==> src/rtl/lighthouse_sample_arbiter.sv <==
// Merges per-sensor lighthouse samples into one valid/ready record stream via one-entry slots and round-robin drain.
// Latency: strobe edge t -> slot valid -> out_valid after edge t+1; one record per cycle sustained.
// Backpressure: out_record/out_valid hold while !out_ready; a strobe hitting its own full, undrained slot is dropped and counted.
module lighthouse_sample_arbiter #(
    parameter int NUM_SENSORS = 4,
    parameter int ANGLE_BITS  = 16,
    parameter int OVF_BITS    = 8
) (
    input  logic                              clk,
    input  logic                              reset,
    input  logic [NUM_SENSORS-1:0]            strobe,
    input  logic [NUM_SENSORS*ANGLE_BITS-1:0] angle,
    input  logic [NUM_SENSORS-1:0]            axis,
    input  logic [NUM_SENSORS-1:0]            data,
    input  logic [NUM_SENSORS-1:0]            lighthouse,
    output logic                              out_valid,
    input  logic                              out_ready,
    output logic [ANGLE_BITS+11:0]            out_record,
    output logic [NUM_SENSORS-1:0]            overflow,
    output logic [OVF_BITS-1:0]               drop_count,
    input  logic                              clear_ovf
);

    localparam int CW = OVF_BITS + 5;

    logic [NUM_SENSORS-1:0] slot_vld;
    logic [NUM_SENSORS-1:0] slot_axis;
    logic [NUM_SENSORS-1:0] slot_data;
    logic [NUM_SENSORS-1:0] slot_lh;
    logic [ANGLE_BITS-1:0]  slot_angle [NUM_SENSORS];

    logic [3:0]             rr_last;
    logic [3:0]             grant;
    logic                   found;
    logic                   load_en;
    logic [NUM_SENSORS-1:0] drain;
    logic [NUM_SENSORS-1:0] capture;
    logic [NUM_SENSORS-1:0] drop;
    logic [4:0]             drop_num;
    logic [CW-1:0]          count_sum;
    logic [OVF_BITS-1:0]    count_nxt;
    logic                   sel_axis;
    logic                   sel_data;
    logic                   sel_lh;
    logic [ANGLE_BITS-1:0]  sel_angle;

    always_comb begin
        grant     = '0;
        found     = 1'b0;
        sel_axis  = 1'b0;
        sel_data  = 1'b0;
        sel_lh    = 1'b0;
        sel_angle = '0;
        drain     = '0;
        drop_num  = '0;
        // Two passes give the rotating order rr_last+1 .. N-1, then 0 .. rr_last.
        for (int j = 0; j < NUM_SENSORS; j++) begin
            if (!found && slot_vld[j] && (4'(j) > rr_last)) begin
                grant = 4'(j);
                found = 1'b1;
            end
        end
        for (int j = 0; j < NUM_SENSORS; j++) begin
            if (!found && slot_vld[j]) begin
                grant = 4'(j);
                found = 1'b1;
            end
        end
        load_en = (!out_valid || out_ready) && found;
        for (int j = 0; j < NUM_SENSORS; j++) begin
            if (grant == 4'(j)) begin
                sel_axis  = slot_axis[j];
                sel_data  = slot_data[j];
                sel_lh    = slot_lh[j];
                sel_angle = slot_angle[j];
            end
            drain[j] = load_en && (grant == 4'(j));
        end
        // A slot being drained this cycle can accept a new strobe.
        capture = strobe & (~slot_vld | drain);
        drop    = strobe & slot_vld & ~drain;
        for (int j = 0; j < NUM_SENSORS; j++) begin
            drop_num = drop_num + 5'(drop[j]);
        end
        count_sum = (clear_ovf ? '0 : CW'(drop_count)) + CW'(drop_num);
        count_nxt = (count_sum > CW'({OVF_BITS{1'b1}})) ? '1 : count_sum[OVF_BITS-1:0];
    end

    always_ff @(posedge clk or negedge reset) begin
        if (!reset) begin
            slot_vld  <= '0;
            slot_axis <= '0;
            slot_data <= '0;
            slot_lh   <= '0;
            for (int j = 0; j < NUM_SENSORS; j++) begin
                slot_angle[j] <= '0;
            end
        end else begin
            for (int j = 0; j < NUM_SENSORS; j++) begin
                if (capture[j]) begin
                    slot_vld[j]   <= 1'b1;
                    slot_axis[j]  <= axis[j];
                    slot_data[j]  <= data[j];
                    slot_lh[j]    <= lighthouse[j];
                    slot_angle[j] <= angle[j*ANGLE_BITS +: ANGLE_BITS];
                end else if (drain[j]) begin
                    slot_vld[j] <= 1'b0;
                end
            end
        end
    end

    always_ff @(posedge clk or negedge reset) begin
        if (!reset) begin
            out_valid  <= 1'b0;
            out_record <= '0;
            rr_last    <= 4'(NUM_SENSORS - 1);
        end else if (load_en) begin
            out_valid  <= 1'b1;
            out_record <= {4'hA + grant, 2'b00, sel_lh, sel_axis, 3'b000, sel_data, sel_angle};
            rr_last    <= grant;
        end else if (out_ready) begin
            out_valid <= 1'b0;
        end
    end

    // A drop in the clearing cycle survives the clear.
    always_ff @(posedge clk or negedge reset) begin
        if (!reset) begin
            overflow   <= '0;
            drop_count <= '0;
        end else begin
            overflow   <= (clear_ovf ? '0 : overflow) | drop;
            drop_count <= count_nxt;
        end
    end

endmodule

==> config.mk <==
export PLATFORM = asap7
export DESIGN_NAME = lighthouse_sample_arbiter
export DESIGN_NICKNAME = d
export VERILOG_FILES = /design/src/rtl/lighthouse_sample_arbiter.sv
export SDC_FILE = /design/constraint.sdc
export NUM_CORES = 1
export LEC_CHECK = 0
export ABC_AREA = 1
export ABC_CLOCK_PERIOD_IN_PS = 2120
export BUFFER_PORTS_ARGS = -buffer_cell BUFx2_ASAP7_75t_R
export CAP_MARGIN = 20
export CORE_MARGIN = 1
export CORE_UTILIZATION = 35
export CORNER = WC
export CTS_CLUSTER_DIAMETER = 15
export CTS_CLUSTER_SIZE = 10
export DETAILED_ROUTE_END_ITERATION = 8
export GPL_ROUTABILITY_DRIVEN = 0
export HOLD_SLACK_MARGIN = 5.0
export PLACE_DENSITY = 0.53
export RECOVER_POWER = 100
export SLEW_MARGIN = 10
export SYNTH_ARGS = -nofsm -noshare
export SYNTH_HDL_FRONTEND = slang
export SYNTH_SLANG_ARGS = --single-unit
==> constraint.sdc <==
# times in ps, capacitances in fF
create_clock -name clk -period 2120 [get_ports clk]
set_clock_uncertainty 15 [all_clocks]
set_input_delay 106 -clock clk [delete_from_list [all_inputs] [get_ports clk]]
set_output_delay 106 -clock clk [all_outputs]
set_load 3 [all_outputs]
==> impl_results.md, run 1 <==
- Root Buffer: BUFx4
- Worst path arrival time: 1276 ps
- Vert. Die Dim: 18.5 um
- Worst Hold Path Cells: 3
- M3 GRT Util: around 15%
- RR Startpoint: slot_vld[3]
- Top cells by area, synth: DFFASRHQNx1 (47%), OAI21x1 (13%), INVx1 (7.7%)
- Pre-CTS WS: 985 ps
- M4 Use GR: between 2 and 2.5%
- Final Hold Fails: 0
- Sequential share of the synthesized area: between 40% and 50%
- M2 Use GR: 17.4%
- Peak VDD IR: between 1 and 1.5 mV
- DRT antenna net count: 0
- Tot GR Track Use: ~7.5%
- FP Rows: 60
- Worst reg-to-reg setup slack: 915 ps
- Setup WS post-layout: just over 900 ps
- Initial Util: 35.8%
- Hold EP: slot_angle[9]
- Share of the synthesized area in the top cell type: 47.0%
- Commonest non-fill, non-tap cell in the layout: BUFx2
- Clock sink total: 118
- Total via count in the routed design: 6,510
- First-pass GRT wire length: approximately 3.2 mm
- Largest net degree at the start of global routing: 64
- Post-route DRC: 0
- Yosys cell types: 31
- Commonest cells after routing, fill and taps aside: BUFx2 (199), INVx1 (166), DFFASRHQNx1 (118), TIEHIx1 (118), OAI21x1 (105)
- Max FO, Critical Path: 25
- Rel. slew slack: -40.0%
- Clk Latency, worst-skew pair: roughly 120 ps
- Synth-to-Final Area Change: 25.3%
- I/O Buffers: around 120
- Cell area after synthesis: 95.2 um2
- Crit path launch type: register
- Cells on worst reg2reg path: 17
- Unrepaired setup endpoints after global routing: false
- Post-DP Area: around 110 um2
- Num ports: around 130
- Final TNS setup: 0 ps
- Pwr per Cell Area: 2660 nW/um2
- H-tree depth: 4
- Bufs on Longest Clock Path: 2
- Vias in the first global route: 6,229
- Number of detailed-route iterations in the first pass: 4
- CP Capture Type: register
- Synth Register Bits: 118
- Final Setup Violations: 0
- Worst Max-Slew Pin Slew: about 450 ps
- DPL Wire Length: 1.53 mm
- Period utilization: a little under three fifths
- HP Class: input pin to register
- 1st-iter DRT viols: 73
- Die ar.: roughly 340 um2
- F_max: 830 MHz
- Worst r2r dst: drop_count[6]
- Ys Warns: 1
- Mapped Cells: just under 700
- Overflow after GRT: 0
- CTS tree: done
- Layout Nets: 1,062
- Total leakage power: approximately 1.0 uW
- Setup Crit Path Kind: register to register
- Setup bufs post-CTS: 0
- # fillers: around 1,500
- Asr flop ratio synth: 100%
- Hold Path Origin: angle[57]
- Max Transition Viols Final: 142
- CTS Buf Count: 17
- Status: finished, violations left
- WL final: between 2 and 2.5 mm
- Largest area contributor in the netlist: DFFASRHQNx1
- # diodes: 0
- Period minus WS final: 1205 ps
- Clock Pin Slew Worst Setup and Hold Paths: around 21 ps
- Failing checks: max-slew violations
- Busiest grt layer: M2
- Design area: roughly 120 um2
- Fraction of final layout cells with drive strength greater than 1: 27.0%
- # Max-Cap Violations: 0
- Die X: 18.5 um
- Top FF cell, synth: DFFASRHQNx1
- Avg Cell Area, Syn: between 0.1 and 0.15 um2
- CORE AREA: 266 um2
- Routed len/inst: 1.85 um
- Vias per cell: 5.89
- WP data required: 2192 ps
==> report_power, final <==
| part | switching, uW | internal, uW | leakage (uW) |
|---|---|---|---|
| clock network | 19.9 | 36.9 | 0.0998 |
| logic | 105 | 57.5 | 0.622 |
| registers | 10.4 | 86.9 | 0.285 |
| total | 136 | 181 | 1.01 |
==> critical path: stages, from the launching register on <==
cell	delay, ps
DFFASRHQNx1	114
INVx1	44
OAI21x1	32
NAND2x1	47
NOR3x2	36
AOI21x1	68
INVx1	136
OAI21x1	49
BUFx2	131
NOR2x1	58
FAx1	117
FAx1	64
INVx1	34
FAx1	50
AND4x1	58
NAND2x1	20
OR2x2	57
NAND2x1	28
==> stage by stage <==
step / power [uW] / hold slack (ps) / util (%) / instances
floorplan: 240 / 48.2 / - / 807
global placement: 262 / 69.5 / 41.3 / 1011
detailed placement: 263 / 70.5 / 41.3 / 1011
CTS: 321 / 5.63 / 44.8 / 1099
global route: 332 / 5.50 / 44.9 / 1106
finish: 318 / 9.17 / 44.9 / 1106
==> logic make-up after synthesis <==
| logic type | count (synthesis) | share of synthesized area (%) |
|---|---|---|
| buf+inv | 214 | 11.7 |
| simple gates | 126 | 13.6 |
| fa+ha+maj | 3 | 0.643 |
| xor+xnor | 3 | 0.505 |
| flops | 118 | 47.0 |
| compound gates | 220 | 26.5 |
| other cells | 2 | 0.0919 |
==> layer usage <==
metal,wire length [um],vias up
M7,0,-
M6,0,0
M5,79,0
M4,130,82
M3,1010,276
M2,827,3585
M1,-,2567
==> Yosys cell counts, drive strengths merged, types with 2 or more instances <==
| library cell | number |
|---|---|
| NOR2 | 32 |
| XNOR2 | 2 |
| OAI22 | 2 |
| BUF | 44 |
| INV | 170 |
| OAI21 | 105 |
| OA21 | 20 |
| DFFASRHQN | 118 |
| NAND3 | 19 |
| AND2 | 9 |
| AO21 | 26 |
| AOI21 | 46 |
| OR2 | 2 |
| FA | 3 |
| NAND2 | 60 |
| AOI22 | 19 |
==> flip-flops by register name (all words and copies together), names as in the netlist <==
signal and count:
slot_axis 4, rr_last 2, slot_vld 4, out_valid 1
drop_count 8, slot_lh 4, out_record 23, overflow 4
slot_data 4, slot_angle 64
==> timing repair <==
action	CTS	global route
hold buffers	58	7
resized for setup	0	0
endpoints found under the hold margin	79	7
==> worst max-delay path by stage <==
stage / from / end / slack [ps] / cells past startpoint
final: slot_vld[3] / drop_count[6] / 915 / 17
after global routing: slot_vld[3] / drop_count[6] / 850 / 17
after CTS: slot_vld[2] / drop_count[6] / 981 / 17
after detailed placement: slot_vld[2] / drop_count[6] / 985 / 17
after global placement: slot_vld[2] / drop_count[6] / 1013 / 17
after floorplan: slot_vld[2] / drop_count[4] / 1189 / 19
==> area by class of cell <==
| class | instances | area, um2 | share of cell area, % |
|---|---|---|---|
| tie cells | 123 | 5.38 | 4.51 |
| well taps | 120 | 3.50 | 2.93 |
| inverters | 170 | 7.49 | 6.28 |
| multi-input cells | 352 | 39.1 | 32.8 |
| clock inverters | 1 | 0.0729 | 0.0611 |
| flip-flops and latches | 118 | 44.7 | 37.5 |
| clock buffers | 29 | 4.97 | 4.17 |
| repair buffers | 193 | 14.1 | 11.8 |
No activity file was read; power rests on OpenSTA's default activity.
==> inputs of run 2 (changes only) <==
ABC_CLOCK_PERIOD_IN_PS = 1110   (was 2120)
clock period = 1110 ps   (was 2120 ps; I/O delays follow)
==> run 2 against run 1 <==
Against the previous run:
- the flow still finishes with violations (max-slew violations)
- die area is the same
- cell count grew 16%
- utilization grew 4.8 points
- critical endpoint unchanged
- sequential share of layout area shrank 3.6 points
- largest power group unchanged
==> impl_results.md, run 2 (same netlist as run 1, synthesis figures left out) <==
- Status: finished, violations left
- Failing checks: max-slew violations
- Tot GR Track Use: 7.97% (+0.49 points)
- Rel. slew slack: -68.9% (-29 points)
- Setup Crit Path Kind: register to register
- Total via count in the routed design: 7,359 (+13%)
- Vert. Die Dim: 18.5 um (unchanged)
- Bufs on Longest Clock Path: 2 (unchanged)
- Hold Slack: 8.98 ps (-0.186 ps)
- CP Cell Sequence: INVx1 -> NAND2x1 -> NAND2x1 -> OAI21x1 -> AOI21x1 -> NAND2x1 -> NOR2x1 -> AOI21x1 -> NAND2x1 -> FAx1 -> INVx1 -> FAx1 -> AND4x1 -> NAND2x1 -> OR2x2 -> NAND2x1
- Pwr per Cell Area: 4790 nW/um2 (+80%)
- WP data required: 1182 ps (-1010 ps)
- Max Transition Viols Final: 100 (-30%)
- Largest net degree at the start of global routing: 79 (+23%)
- Worst stage delay on the critical path: 144 ps (+8 ps)
- Peak VDD IR: 2.55 mV (+140%)
- CP Capture Type: register
- Power Internal: 364 uW (+100%)
- Root Buffer: BUFx4
- Pre-CTS WS: 207 ps (-778 ps)
- Overflow after GRT: 0 (unchanged)
- Total leakage power: 1.18 uW (+17%)
- Clock sink total: 118 (unchanged)
- Critical path's slowest cell: NOR2x1
- Die ar.: 342 um2 (unchanged)
- Max FO, Critical Path: 21 (-16%)
- 1st-iter DRT viols: 85 (+16%)
- F_max: 1070 MHz (+29%)
- Num ports: 125 (unchanged)
- DRT antenna net count: 0 (unchanged)
- Vias in the first global route: 7,092 (+14%)
- Worst path arrival time: 1004 ps (-272 ps)
- I/O Buffers: 119 (unchanged)
- CTS tree: done
- Placed Instances: 1,015 (+0.40%)
- Switch Pwr: 268 uW (+98%)
- Period utilization: 84.0% (+27 points)
- WL final: 2.16 mm (+5.6%)
- Crit path launch type: register
- Combinational power share: 52.9% (+1.5 points)
- Commonest non-fill, non-tap cell in the layout: BUFx2
- Initial Util: 35.8% (unchanged)
- Finished Layout Cells: 1,279 (+16%)
- Final Hold Fails: 0 (unchanged)
- Unrepaired setup endpoints after global routing: false
- First-pass GRT wire length: 3.47 mm (+7.9%)
- Period minus WS final: 932 ps (-272 ps)
- CP most frequent cell: NAND2x1
- Layout Nets: 1,234 (+16%)
- Setup bufs post-CTS: 0 (unchanged)
- HP Class: input pin to register
- Worst Max-Slew Pin Slew: 541 ps (+92.4 ps)
- Commonest cells after routing, fill and taps aside: BUFx2 (365), INVx1 (166), DFFASRHQNx1 (118), TIEHIx1 (118), OAI21x1 (105)
- Final TNS setup: 0 ps (unchanged)
- # diodes: 0 (unchanged)
- Die X: 18.5 um (unchanged)
- Largest reg by FF count: slot_angle
- FP Rows: 60 (unchanged)
- # Max-Cap Violations: 0 (unchanged)
- CTS Buf Count: 17 (unchanged)
- Final Setup Violations: 0 (unchanged)
- Net Sw Frac: 42.3% (-0.31 points)
- Fraction of final layout cells with drive strength greater than 1: 37.8% (+11 points)
- Sequential fraction of design power: 29.4% (-1.3 points)
- DPL Wire Length: 1.54 mm (+1.0%)
- Routed len/inst: 1.69 um (-8.7%)
- Clock Pin Slew Worst Setup and Hold Paths: 21 ps (about the same)
- Post-route DRC: 0 (unchanged)
- Vias per cell: 5.75 (-2.2%)
- Clk Latency, worst-skew pair: 123 ps (-2 ps)
- Setup WS post-layout: 178 ps (-738 ps)
- CTS Hold Buffers Added: 210 (+260%)
- CORE AREA: 266 um2 (unchanged)
- H-tree depth: 4 (unchanged)
- Clock share of power: 17.7% (-0.2 points)
- Synth-to-Final Area Change: 38.8%
- Number of detailed-route iterations in the first pass: 4 (unchanged)
- Max reg flops: 64 (unchanged)
- Top flop regs: slot_angle x64, out_record x23, drop_count x8
[run 2: critical path, delay by kind of cell (launching register included)]
family	cells	cell delay, ps
and+or+nand+nor	9	462
DFF	1	117
adders and majority gates	2	106
AOI/OAI and AO/OA	3	105
buffers and inverters	2	83
[run 2: power by group through the flow]
stage	sequential [uW]	clock, uW	combinational (uW)
floorplan	185	0	272
global placement	188	0	315
detailed placement	188	0	316
CTS	186	114	339
global route	189	117	357
finish	186	112	335
[run 2: per-layer routing]
layer  wire length (um)  global-route usage (%)
M5                   81                    2.40
M2                  811                    17.1
M4                  144                    2.35
M3                 1120                    17.0
M7                    0                       0
M6                    0                       0
[run 2: layout make-up]
| type | count | area (um2) |
|---|---|---|
| Timing Repair Buffer | 365 | 26.6 |
| Clock inverter | 5 | 0.408 |
| Multi-Input combinational cell | 352 | 39.1 |
| Inverter | 170 | 7.49 |
| Tap cell | 120 | 3.50 |
| Fill cell | 1542 | 134 |
| Tie cell | 123 | 5.38 |
| Clock buffer | 26 | 4.90 |
| Sequential cell | 118 | 44.7 |
[run 2: path summary, 6_finish.rpt]
check / slack [ps] / endpoint / cells past startpoint / startpoint
max in group asynchronous: 717 / rr_last[0] / 5 / reset
min in group asynchronous: 75 / slot_angle[1] / 5 / reset
worst max register to register: 178 / drop_count[6] / 16 / slot_vld[2]
worst min-delay path: 9 / overflow[2] / 4 / strobe[2]
worst max-delay path: 178 / drop_count[6] / 16 / slot_vld[2]
worst min register to register: 66 / out_record[27] / 1 / out_record[27]
[run 2: per-stage QoR]
step                      cell area [um2]  total power (uW)  util [%]
final                                 132               634      49.7
after global routing                  132               663      49.7
after CTS                             131               639      49.2
after detailed placement              110               504      41.4
after global placement                110               502      41.4
after floorplan                       101               457         -
==> inputs of run 3 (changes only) <==
ABC_CLOCK_PERIOD_IN_PS = 930   (was 1110)
clock period = 930 ps   (was 1110 ps; I/O delays follow)
==> run 3 against run 2 <==
Against the previous run:
- final area is 1.9% higher
- total power is 22% higher
- die area unchanged
- the flow still finishes with violations (max-slew violations)
- register-to-register slack got worse by 130 ps
==> impl_results.md, run 3 (same netlist as run 1, synthesis figures left out) <==
- Clk Latency, worst-skew pair: 123 ps (about the same)
- Max Transition Viols Final: 120 (+20%)
- Num ports: 125 (unchanged)
- FP Rows: 60 (unchanged)
- WP data required: 1003 ps (-179 ps)
- Tot GR Track Use: 8.31% (+0.34 points)
- Total via count in the routed design: 7,539 (+2.4%)
- DRT antenna net count: 0 (unchanged)
- Bufs on Longest Clock Path: 2 (unchanged)
- Worst Max-Slew Pin Slew: 467 ps (-73.6 ps)
- H-tree depth: 4 (unchanged)
- RR Startpoint: rr_last[1]
- I/O Buffers: 119 (unchanged)
- Pwr per Cell Area: 5740 nW/um2 (+20%)
- Period utilization: 94.8% (+11 points)
- # fillers: 1,556 (+0.91%)
- Area of the multi-input gates: 39.2 um2 (+0.30%)
- Placed Instances: 1,018 (+0.30%)
- CTS tree: done
- Cells on worst reg2reg path: 16 (unchanged)
- Peak VDD IR: 2.73 mV (+7.3%)
- Storage element area: 44.7 um2 (unchanged)
- Finished Layout Cells: 1,315 (+2.8%)
- Clock sink total: 118 (unchanged)
- F_max: 1130 MHz (+5.7%)
- Commonest non-fill, non-tap cell in the layout: BUFx2
- DPL Wire Length: 1.55 mm (+0.80%)
- Final Setup Violations: 0 (unchanged)
- Final TNS setup: 0 ps (unchanged)
- Hold EP: slot_angle[23]
- 1st-iter DRT viols: 97 (+14%)
- Number of detailed-route iterations in the first pass: 3 (-1)
- # diodes: 0 (unchanged)
- Setup Crit Path Kind: register to register
- Final Hold Fails: 0 (unchanged)
- Worst reg-to-reg setup slack: 48 ps (-130 ps)
- Power Internal: 441 uW (+21%)
- Largest reg by FF count: slot_angle
- Total leakage power: 1.22 uW (+3.6%)
- Worst r2r dst: drop_count[4]
- Vert. Die Dim: 18.5 um (unchanged)
- Vias in the first global route: 7,498 (+5.7%)
- Worst path arrival time: 955 ps (-50 ps)
- Largest net degree at the start of global routing: 68 (-14%)
- Combinational power share: 54.4% (+1.5 points)
- Rel. slew slack: -45.9% (+23 points)
- Clock Pin Slew Worst Setup and Hold Paths: 21 ps (about the same)
- Failing checks: max-slew violations
- Worst Hold Path Cells: 6 (+2)
- Die ar.: 342 um2 (unchanged)
- Layout Nets: 1,269 (+2.8%)
- Max FO, Critical Path: 6 (-71%)
- CTS Buf Count: 17 (unchanged)
- Root Buffer: BUFx4
- Switch Pwr: 331 uW (+24%)
- # Max-Cap Violations: 0 (unchanged)
- Commonest cells after routing, fill and taps aside: BUFx2 (401), INVx1 (163), DFFASRHQNx1 (118), TIEHIx1 (118), OAI21x1 (105)
- Hold Path Origin: angle[39]
- Post-route DRC: 0 (unchanged)
- Period minus WS final: 882 ps (-50.2 ps)
- CORE AREA: 266 um2 (unchanged)
- Vias per cell: 5.73 (-0.36%)
- CP Capture Type: register
- Hold Slack: 9.56 ps (+0.576 ps)
- Top flop regs: slot_angle x64, out_record x23, drop_count x8
- Initial Util: 35.8% (unchanged)
- Fraction of final layout cells with drive strength greater than 1: 40.2% (+2.4 points)
- Unrepaired setup endpoints after global routing: false
- Max reg flops: 64 (unchanged)
- Routed len/inst: 1.71 um (+1.3%)
- WL final: 2.25 mm (+4.1%)
- Synth-to-Final Area Change: 41.5%
- Net Sw Frac: 42.8% (+0.50 points)
- Post_cts resized: 0
- Sequential fraction of design power: 28.7% (-0.7 points)
- First-pass GRT wire length: 3.63 mm (+4.4%)
- Clock share of power: 17.0% (-0.7 points)
- HP Class: input pin to register
- Crit path launch type: register
- Overflow after GRT: 0 (unchanged)
- Die X: 18.5 um (unchanged)
- Status: finished, violations left
run 3: changes by cell type in the layout (fill, tap and decap cells not counted), moves of 2 or more:
cell | previous run | this run
BUFx2 | 365 | 401
BUFx8 | 6 | 3
INVx1 | 166 | 163
INVx2 | 4 | 7
INVx4 | 1 | 6
NAND2x1 | 59 | 57
NAND2x2 | 1 | 3
run 3: worst max-delay path, stage by stage (launching register included):
cell and delay [ps]:
DFFASRHQNx1 131, OAI21x1 55, NAND2x2 33, AND2x2 40
AOI21x1 38, INVx2 30, NOR2x2 21, AOI21x1 18
AND2x2 40, FAx1 109, FAx1 67, INVx1 35
FAx1 50, AND4x1 59, NAND2x1 20, OR2x2 57
NAND2x1 28
run 3: per-stage QoR:
stage / util [%] / instance area (um2) / setup WS (ps) / power (uW)
finish: 50.7 / 135 / 48.2 / 774
detailed placement: 41.5 / 110 / 50.1 / 604
CTS: 49.3 / 131 / 46.4 / 773
floorplan: - / 101 / 15.5 / 546
global placement: 41.5 / 110 / 60.5 / 601
global route: 50.7 / 135 / 3.15 / 809
run 3: worst max path at each step:
stage,cells past startpoint,from,slack [ps],to
CTS,16,rr_last[1],46,drop_count[4]
finish,16,rr_last[1],48,drop_count[4]
detailed placement,16,rr_last[1],50,drop_count[6]
floorplan,19,slot_vld[2],15,drop_count[4]
global route,16,rr_last[1],3,drop_count[4]
global placement,16,rr_last[1],61,drop_count[6]
run 3: metal layers:
layer	wire, um	global-route usage, %	up-vias
M1	-	-	2984
M2	866	18.0	4153
M3	1140	17.5	317
M4	149	2.20	85
M5	90	2.85	0
M6	0	0	0
M7	0	0	-
run 3: cell type report:
cell class	instances	area share [%]
inverters	170	5.60
flip-flops and latches	118	33.2
multi-input cells	352	29.1
repair buffers	400	21.6
well taps	120	2.60
tie cells	123	3.99
clock buffers	23	3.25
clock inverters	9	0.584
run 3: timing repair:
| action | CTS | global route |
|---|---|---|
| hold buffers | 212 | 53 |
| hold endpoints to repair | 150 | 88 |
| setup buffers | 0 | 0 |
| endpoints found under the setup margin | 0 | 0 |
run 3: power by group through the flow:
stage	combinational [uW]	clock [uW]	sequential (uW)
2_1_floorplan	325	0	221
3_3_place_gp	378	0	223
3_5_place_dp	380	0	224
4_1_cts	419	133	222
5_1_grt	448	137	225
6_report	421	131	222
